==> src/rtl/fifo_pkg.sv <==
// Shared definitions for the FIFO read-side prefetch adapter.
//   occ_e          : buffer occupancy state (EMPTY/ONE/TWO)
//   PREFETCH_DEPTH : number of words the prefetch buffer can hold
//   occ_count      : converts an occupancy state into a 2-bit word count
package fifo_pkg;

  typedef enum logic [1:0] {
    EMPTY = 2'd0,
    ONE   = 2'd1,
    TWO   = 2'd2
  } occ_e;

  localparam int unsigned PREFETCH_DEPTH = 2;

  function automatic logic [1:0] occ_count(input occ_e occ);
    logic [1:0] cnt;
    case (occ)
      EMPTY:   cnt = 2'd0;
      ONE:     cnt = 2'd1;
      TWO:     cnt = 2'd2;
      default: cnt = 2'd0;
    endcase
    return cnt;
  endfunction

endpackage

==> src/rtl/fifo_rd_skid2.sv <==
// Two-entry register buffer with head pointer; the tail is derived from the
// head and the occupancy.
//   clk, rst_n   : clock, synchronous active-low reset
//   clr_i        : empties the buffer and rewinds the head (no write this cycle)
//   push_i       : write push_data_i into the tail entry
//   pop_i        : consume the head entry
//   head_data_o  : current head entry
//   occ_o        : occupancy state
module fifo_rd_skid2
  import fifo_pkg::*;
#(
  parameter int unsigned DATA_WIDTH = 8
) (
  input  logic                  clk,
  input  logic                  rst_n,
  input  logic                  clr_i,
  input  logic                  push_i,
  input  logic [DATA_WIDTH-1:0] push_data_i,
  input  logic                  pop_i,
  output logic [DATA_WIDTH-1:0] head_data_o,
  output occ_e                  occ_o
);

  occ_e                                          occ_q, occ_d;
  logic                                          head_q, head_d;
  logic [PREFETCH_DEPTH-1:0][DATA_WIDTH-1:0]     mem_q;
  logic                                          tail_s;
  logic                                          push_s;
  logic                                          pop_s;

  // A push into a full buffer or a pop from an empty one is ignored so a
  // misbehaving caller cannot corrupt the occupancy.
  assign push_s = push_i && (occ_q != TWO);
  assign pop_s  = pop_i && (occ_q != EMPTY);

  // With one word held the free slot is the one after the head; otherwise
  // (empty) the next write lands at the head itself.
  assign tail_s = head_q ^ (occ_q == ONE);

  // Next occupancy and head pointer.
  always_comb begin
    occ_d  = occ_q;
    head_d = head_q;
    if (clr_i) begin
      occ_d  = EMPTY;
      head_d = 1'b0;
    end else begin
      if (pop_s) begin
        head_d = ~head_q;
      end else begin
        head_d = head_q;
      end
      case (occ_q)
        EMPTY: begin
          if (push_s) occ_d = ONE;
          else        occ_d = EMPTY;
        end
        ONE: begin
          if (push_s && !pop_s)      occ_d = TWO;
          else if (!push_s && pop_s) occ_d = EMPTY;
          else                       occ_d = ONE;
        end
        TWO: begin
          if (pop_s) occ_d = ONE;
          else       occ_d = TWO;
        end
        default: occ_d = EMPTY;
      endcase
    end
  end

  // State and storage registers.
  always_ff @(posedge clk) begin
    if (!rst_n) begin
      occ_q  <= EMPTY;
      head_q <= 1'b0;
      mem_q  <= '0;
    end else begin
      occ_q  <= occ_d;
      head_q <= head_d;
      if (push_s && !clr_i) begin
        mem_q[tail_s] <= push_data_i;
      end
    end
  end

  assign head_data_o = mem_q[head_q];
  assign occ_o       = occ_q;

endmodule

==> src/rtl/fifo_rd_prefetch.sv <==
// Read-side prefetch adapter: turns a one-cycle-latency FIFO read port into a
// first-word-fall-through valid/ready stream, sustaining one word per cycle.
//   clk, rst_n    : clock, synchronous active-low reset
//   flush_i       : drop all buffered and in-flight words
//   fifo_empty_i  : upstream FIFO empty
//   fifo_ren_o    : upstream read strobe
//   fifo_rdata_i  : upstream data, valid one cycle after fifo_ren_o
//   rvalid_o      : head word available
//   rready_i      : consumer takes the head word
//   rdata_o       : head word
//   count_o       : words held in the buffer (in-flight word excluded)
module fifo_rd_prefetch
  import fifo_pkg::*;
#(
  parameter int unsigned DATA_WIDTH = 8
) (
  input  logic                  clk,
  input  logic                  rst_n,
  input  logic                  flush_i,
  input  logic                  fifo_empty_i,
  output logic                  fifo_ren_o,
  input  logic [DATA_WIDTH-1:0] fifo_rdata_i,
  output logic                  rvalid_o,
  input  logic                  rready_i,
  output logic [DATA_WIDTH-1:0] rdata_o,
  output logic [1:0]            count_o
);

  occ_e       occ_s;
  logic [1:0] occ_cnt_s;
  logic       inflight_q, inflight_d;
  logic       pop_s;
  logic       capture_s;
  logic [2:0] need_s;
  logic       ren_s;

  assign occ_cnt_s = occ_count(occ_s);
  assign rvalid_o  = (occ_s != EMPTY);
  assign count_o   = occ_cnt_s;
  assign pop_s     = rvalid_o && rready_i;

  // Words that will be held next cycle if no new read is issued. A pop only
  // happens with occ >= 1, so this never underflows.
  assign need_s = {1'b0, occ_cnt_s} + {2'b00, inflight_q} - {2'b00, pop_s};

  // Issue a read only if its word is guaranteed a slot on arrival; the pop
  // term gives rready_i a combinational path here, which is what lets the
  // stream run at one word per cycle.
  assign ren_s      = rst_n && !flush_i && !fifo_empty_i &&
                      (need_s < 3'(PREFETCH_DEPTH));
  assign fifo_ren_o = ren_s;

  // A word in flight during a flush is simply not captured.
  assign capture_s  = inflight_q && !flush_i;
  assign inflight_d = ren_s;

  // In-flight flag: the upstream read data is valid the cycle after the strobe.
  always_ff @(posedge clk) begin
    if (!rst_n) begin
      inflight_q <= 1'b0;
    end else begin
      inflight_q <= inflight_d;
    end
  end

  fifo_rd_skid2 #(
    .DATA_WIDTH (DATA_WIDTH)
  ) u_skid (
    .clk         (clk),
    .rst_n       (rst_n),
    .clr_i       (flush_i),
    .push_i      (capture_s),
    .push_data_i (fifo_rdata_i),
    .pop_i       (pop_s),
    .head_data_o (rdata_o),
    .occ_o       (occ_s)
  );

endmodule

==> config.mk <==
export PLATFORM = ihp-sg13g2
export DESIGN_NAME = fifo_rd_prefetch
export DESIGN_NICKNAME = d
export VERILOG_FILES = /design/src/rtl/fifo_pkg.sv /design/src/rtl/fifo_rd_skid2.sv /design/src/rtl/fifo_rd_prefetch.sv
export SDC_FILE = /design/constraint.sdc
export NUM_CORES = 1
export LEC_CHECK = 0
export BUFFER_PORTS_ARGS = -buffer_cell sg13g2_buf_2
export CORE_MARGIN = 22
export CORE_UTILIZATION = 35
export CTS_CLUSTER_SIZE = 5
export DETAILED_ROUTE_END_ITERATION = 6
export GPL_TIMING_DRIVEN = 0
export SLEW_MARGIN = 20
export SYNTH_ARGS = -nofsm -noshare
export SYNTH_HDL_FRONTEND = slang
export SYNTH_HIERARCHICAL = 1
export SYNTH_SLANG_ARGS = --single-unit
==> constraint.sdc <==
create_clock -name clk -period 1.38 [get_ports clk]
set_input_delay 0.207 -clock clk [delete_from_list [all_inputs] [get_ports clk]]
set_output_delay 0.207 -clock clk [all_outputs]
set_load 0.05 [all_outputs]
---- Yosys cells after proc, flatten, opt, wreduce, memory -nomap -nowiden ----
Cells that the tools add are included.
storage, ports and cells
  input port bits ......................... 13
  word-level logic and storage cells ...... 46
  register bits after elaboration ......... 20
  output and inout port bits .............. 12
operators by class
  bitwise gates (word level) .............. 3
  mux-type cells .......................... 11
  add/sub/neg operators ................... 2
  equality and inequality tests ........... 3
  reductions and logical operators ........ 18
  $lt $le $gt $ge ......................... 4
operators with widths
  kind                number
  $mux 8              3
  $bwmux 16           1
  $logic_and 1x1->1   11
  $demux 8 s1         1
  $pmux 2 s3          1
  $logic_not 1->1     4
  $lt 1x2->1 const B  2
  $mux 2              2
  $pmux 2 s2          1
  $add 2x1->3         1
  $lt 3x2->1 const B  1
  $sub 3x1->3         1
  $eq 2x1->1 const B  1
  $eq 2x2->1 const B  1
  $logic_not 2->1     1
  $mux 1              2
  $ne 2x2->1 const B  1
  $not 1->1           2
  $reduce_bool 2->1   1
  $reduce_or 2->1     1
  $ge 1x1->1 const B  1
  $xor 1x1->1         1

---- Depth between registers and ports, before layout ----
  depth after elaboration ................. 8
  depth in mapped cells ................... 7
  gate-level depth less buffers ........... 7

---- By module ----
The synthesis kept the hierarchy.
modules (own cells, without submodules)
  module            instances  cells an instance  area an instance (um^2)  sequential area each (um^2)
  fifo_rd_skid2     1          93                 1,865.2                  930.8
  fifo_rd_prefetch  1          16                 188.7                    49.0

---- Worst setup path after synthesis ----
No wires, ideal clock.
  kind .................................... register -> output
  from .................................... register u_skid.occ_q[1] (netlist: u_skid/occ_o[1])
  to ...................................... output fifo_ren_o
  required time ........................... 1.173 ns
  data arrival time ....................... 1.128 ns
  path slack .............................. 0.045 ns
  path buffers ............................ 0
  cell stages (with the launch flop) ...... 3
  path through ............................ dfrbpq_1 nor2b_1 a221oi_1
on the way
  longest elaborated chain between the ends .. 6
  elaborated cells on any way between the ends .. 9
  those cells by class .................... add/sub (2); order compare (1); eq/ne (2); mux (1); reduce/logical (3)
RTL lines
  what                                             RTL line                source
  start, declared                                  fifo_rd_skid2.sv:24     occ_e occ_q, occ_d;
  start signal, assigned                           fifo_rd_skid2.sv:75     occ_q <= EMPTY;
  start signal, assigned                           fifo_rd_skid2.sv:79     occ_q <= occ_d;
  $eq 2x2->1 / $eq 2x1->1 (equally long branches)  fifo_pkg.sv:17          case (occ)
  $pmux 2 s2 *                                     fifo_pkg.sv:17
  named net count_o[1]                             fifo_rd_prefetch.sv:26  output logic [1:0] count_o
  $add 2x1->3 *                                    fifo_rd_prefetch.sv:44  assign need_s = {1'b0, occ_cnt_s} + {2'b00, inflight_q} - {2'b00, pop_s};
  $sub 3x1->3 *                                    fifo_rd_prefetch.sv:44
  $lt 3x2->1 *                                     fifo_rd_prefetch.sv:50  (need_s < 3'(PREFETCH_DEPTH));
  $logic_and 1x1->1 *                              fifo_rd_prefetch.sv:49  assign ren_s = rst_n && !flush_i && !fifo_empty_i &&
  end, declared                                    fifo_rd_prefetch.sv:21  output logic fifo_ren_o,
The timed path passes the listed nets; every way through them passes the cells marked *.

---- Final worst setup path ----
  from .................................... register u_skid.head_q
  to ...................................... output rdata_o[2]
on the way
  longest elaborated chain between the ends .. 2
RTL lines
  what                                       RTL line                source
  start, declared                            fifo_rd_skid2.sv:25     logic head_q, head_d;
  start signal, assigned                     fifo_rd_skid2.sv:76     head_q <= 1'b0;
  start signal, assigned                     fifo_rd_skid2.sv:80     head_q <= head_d;
  $mux 8 (not written as such) (2 in a row)  fifo_rd_skid2.sv:87     assign head_data_o = mem_q[head_q];
  end, declared                              fifo_rd_prefetch.sv:25  output logic [DATA_WIDTH-1:0] rdata_o,
No other way between the ends. The select of a mux whose other input is x is not followed.

==> flow_metrics.env <==
export IMPL_layout_drive_gt1_share_pct=22.36
export IMPL_ir_drop_uv=3756
export IMPL_path_clk_slew_ps=40
export IMPL_hpwlAfterDp_microns=3001
export IMPL_hold_viol_final=0
export IMPL_clkPwrFrac_pct=22.8
export IMPL_h_tree_depth=2
export IMPL_hold_path_class="input port to flip-flop"
export IMPL_worst_hold_slack_ps=195.2
export IMPL_final_area_sq_um=2511
export IMPL_setup_viol=0
export IMPL_fp_dieArea_sq_um=14550
export IMPL_antenna_found_initial=0
export IMPL_worst_ep_arrival_time_ps=1100
export IMPL_p_int_w=0.0009488
export IMPL_place_ws_ps=99.05
export IMPL_yosysSeqAreaShare_pct=47.70
export IMPL_required_ps=1170
export IMPL_synth_common_cells="mux2_1 (25), and2_1 (24), dfrbpq_1 (20)"
export IMPL_drt_wl_total_microns=3790
export IMPL_num_fill_cells=367
export IMPL_drc=0
export IMPL_grt_max_degree=9
export IMPL_wl_metal2_microns=2112
export IMPL_ctsHoldBuffers=0
export IMPL_grt_pass1_wl_microns=5868
export IMPL_synth_distinct_cells=23
export IMPL_via_per_inst=5.056
export IMPL_p_leak_nw=212.5
export IMPL_synthTopCellsByArea="dfrbpq_1 (48%), mux2_1 (22%), and2_1 (11%)"
export IMPL_powerDensity_nw_per_um2=441.3
export IMPL_routedWlPerCell_microns=23.54
export IMPL_io_pins=25
export IMPL_yosysTopAreaCellShare_pct=47.70
export IMPL_io_buffers=24
export IMPL_path_class="flip-flop to primary output"
export IMPL_status="completed"
export IMPL_critPathLaunchType="flip-flop"
export IMPL_cts_sinks=20
export IMPL_worst_slack_ps=75.57
export IMPL_place_area_sq_um=2439
export IMPL_dr_wl_metal4_microns=6
export IMPL_crit_path_end_kind="primary output"
export IMPL_insertion_delay_ps=180
export IMPL_finalNetCount=176
export IMPL_vias=814
export IMPL_wl_metal3_microns=1671
export IMPL_synthFlopType="dfrbpq_1"
export IMPL_ctsResizeCount=0
export IMPL_drt_iter0_markers=38
export IMPL_numCtsBuffers=5
export IMPL_fin_setup_tns_ps=0
export IMPL_ys_ff_latch=20
export IMPL_tap_cell_count=0
export IMPL_ys_warn_count=4
export IMPL_drv_fanout=0
export IMPL_max_freq_mhz=766.6
export IMPL_synth_top_area_cell="dfrbpq_1"
export IMPL_gp_congestion=0.5115
export IMPL_cts_buffer_depth=2
export IMPL_ant_nets=0
export IMPL_power_net_switching_w=0.0001592
export IMPL_post_cts_repair_setup_buffers=0
export IMPL_die_w_microns=120.6
export IMPL_area_growth_pct=22.26
export IMPL_p_comb_share_pct=5.9
export IMPL_tritoncts="built"
export IMPL_dp_cells=156
export IMPL_drv_cap=0
export IMPL_drv_slew=0
export IMPL_grt_pass1_vias=929
export IMPL_fin_cells=161
export IMPL_start_util_pct=35.60
export IMPL_crit_path_max_fanout=8
export IMPL_diodes=0
export IMPL_core_sq_um=5770
export IMPL_syn_avg_cell_area_sq_um=18.84
export IMPL_seq_power_share_pct=71.3
export IMPL_drt_first_pass_iters=3
export IMPL_yosysMostFrequentCell="mux2_1"
export IMPL_netlist_instances=109
export IMPL_rsz0062_at_grt="no"
export IMPL_ctsRootBufferMaster="buf_4"
export IMPL_grt_usage_pct=3.798
export IMPL_min_period_ps=1304
export IMPL_worstMarginPinSlew_ps=291.9
export IMPL_p_sw_share_pct=14.36
export IMPL_period_share_pct=94.52
export IMPL_synth_area_sq_um=2054
export IMPL_clock_skew_ps=3.864
export IMPL_overflow=0
export IMPL_die_h_microns=120.6
export IMPL_fp_row_count=20
export IMPL_slew_headroom_pct=88.36
## cell usage in the layout, fill, tap and decap left out
cell type / netlist / layout
mux2_1: 25 / 25
buf_2: 0 / 24
and2_1: 24 / 24
dfrbpq_1: 20 / 20
tiehi: 2 / 20
buf_1: 3 / 8
buf_4: 2 / 7
nand2b_1: 4 / 4
nor2_1: 4 / 4
nor2b_1: 3 / 3
nand2_1: 3 / 3
nand2b_2: 3 / 3
o21ai_1: 2 / 2
a221oi_1: 2 / 2
inv_1: 2 / 2
xnor2_1: 2 / 2
or2_1: 1 / 1
nand3b_1: 1 / 1
nor2b_2: 1 / 1
a21oi_2: 1 / 1
a21oi_1: 1 / 1
nor3_1: 1 / 1
xor2_1: 1 / 1
a22oi_1: 1 / 1
## metal layers
metal	vias up	global-route usage (%)	share of wire [%]
Metal1	468	-	-
Metal2	344	9.249	56
Metal3	2	6.303	44
Metal4	0	0	0.16
Metal5	-	0	0
## logic make-up (layout without fill, tap and decap cells)
logic type,count (synthesis),in the layout,share of synthesized area (%)
AOI/OAI and AO/OA,7,7,3.973
xor gates and xnor gates,3,3,2.120
buffers and inverters,7,41,3.004
DFF,20,20,47.70
muxes,25,25,22.09
other,2,20,0.7067
and+or+nand+nor,45,45,20.41
## through the flow
stage	total power (W)	util (%)
after global placement	0.0008599	41.64
final	0.001108	43.52
after detailed placement	0.0008638	42.26
after floorplan	0.0008386	-
after global routing	0.001145	43.52
after CTS	0.001119	43.52
## final timing paths
| kind | startpoint | endpoint | slack [ps] | cells past startpoint |
|---|---|---|---|---|
| hold reg to reg | u_skid/mem_q[5] | u_skid/mem_q[5] | 380 | 2 |
| hold / removal | rst_n | inflight_q | 200 | 3 |
| setup reg to reg | u_skid/head_q | u_skid/mem_q[4] | 100 | 5 |
| setup / recovery | u_skid/head_q | rdata_o[2] | 80 | 4 |
## power groups by stage
| stage | combinational [W] | clock (W) | sequential [W] |
|---|---|---|---|
| 2_1_floorplan | 0.0000397 | 0 | 0.000799 |
| 3_3_place_gp | 0.0000606 | 0 | 0.000799 |
| 3_5_place_dp | 0.0000646 | 0 | 0.000799 |
| 4_1_cts | 0.0000649 | 0.000264 | 0.000790 |
| 5_1_grt | 0.0000723 | 0.000283 | 0.000789 |
| 6_report | 0.0000649 | 0.000253 | 0.000790 |
## flip-flops by register name, indices dropped and copies added (netlist names)
name           cells
inflight_q         1
u_skid/occ_o       2
u_skid/mem_q      16
u_skid/head_q      1
## critical path: stages, from the launching register on
cell and delay [ps]:
dfrbpq_1 210, buf_4 120, buf_1 230, mux2_1 220, buf_2 140
## area by class of cell
class	count	area [sq um]	area share, %
Clock buffer	5	72.58	2.890
Sequential cell	20	979.8	39.02
Buffer	5	50.80	2.023
Tie cell	20	145.2	5.780
Timing Repair Buffer	29	254.0	10.12
Inverter	2	10.89	0.4335
Multi-Input combinational cell	80	997.9	39.74
(Power assumes the default switching activity.)
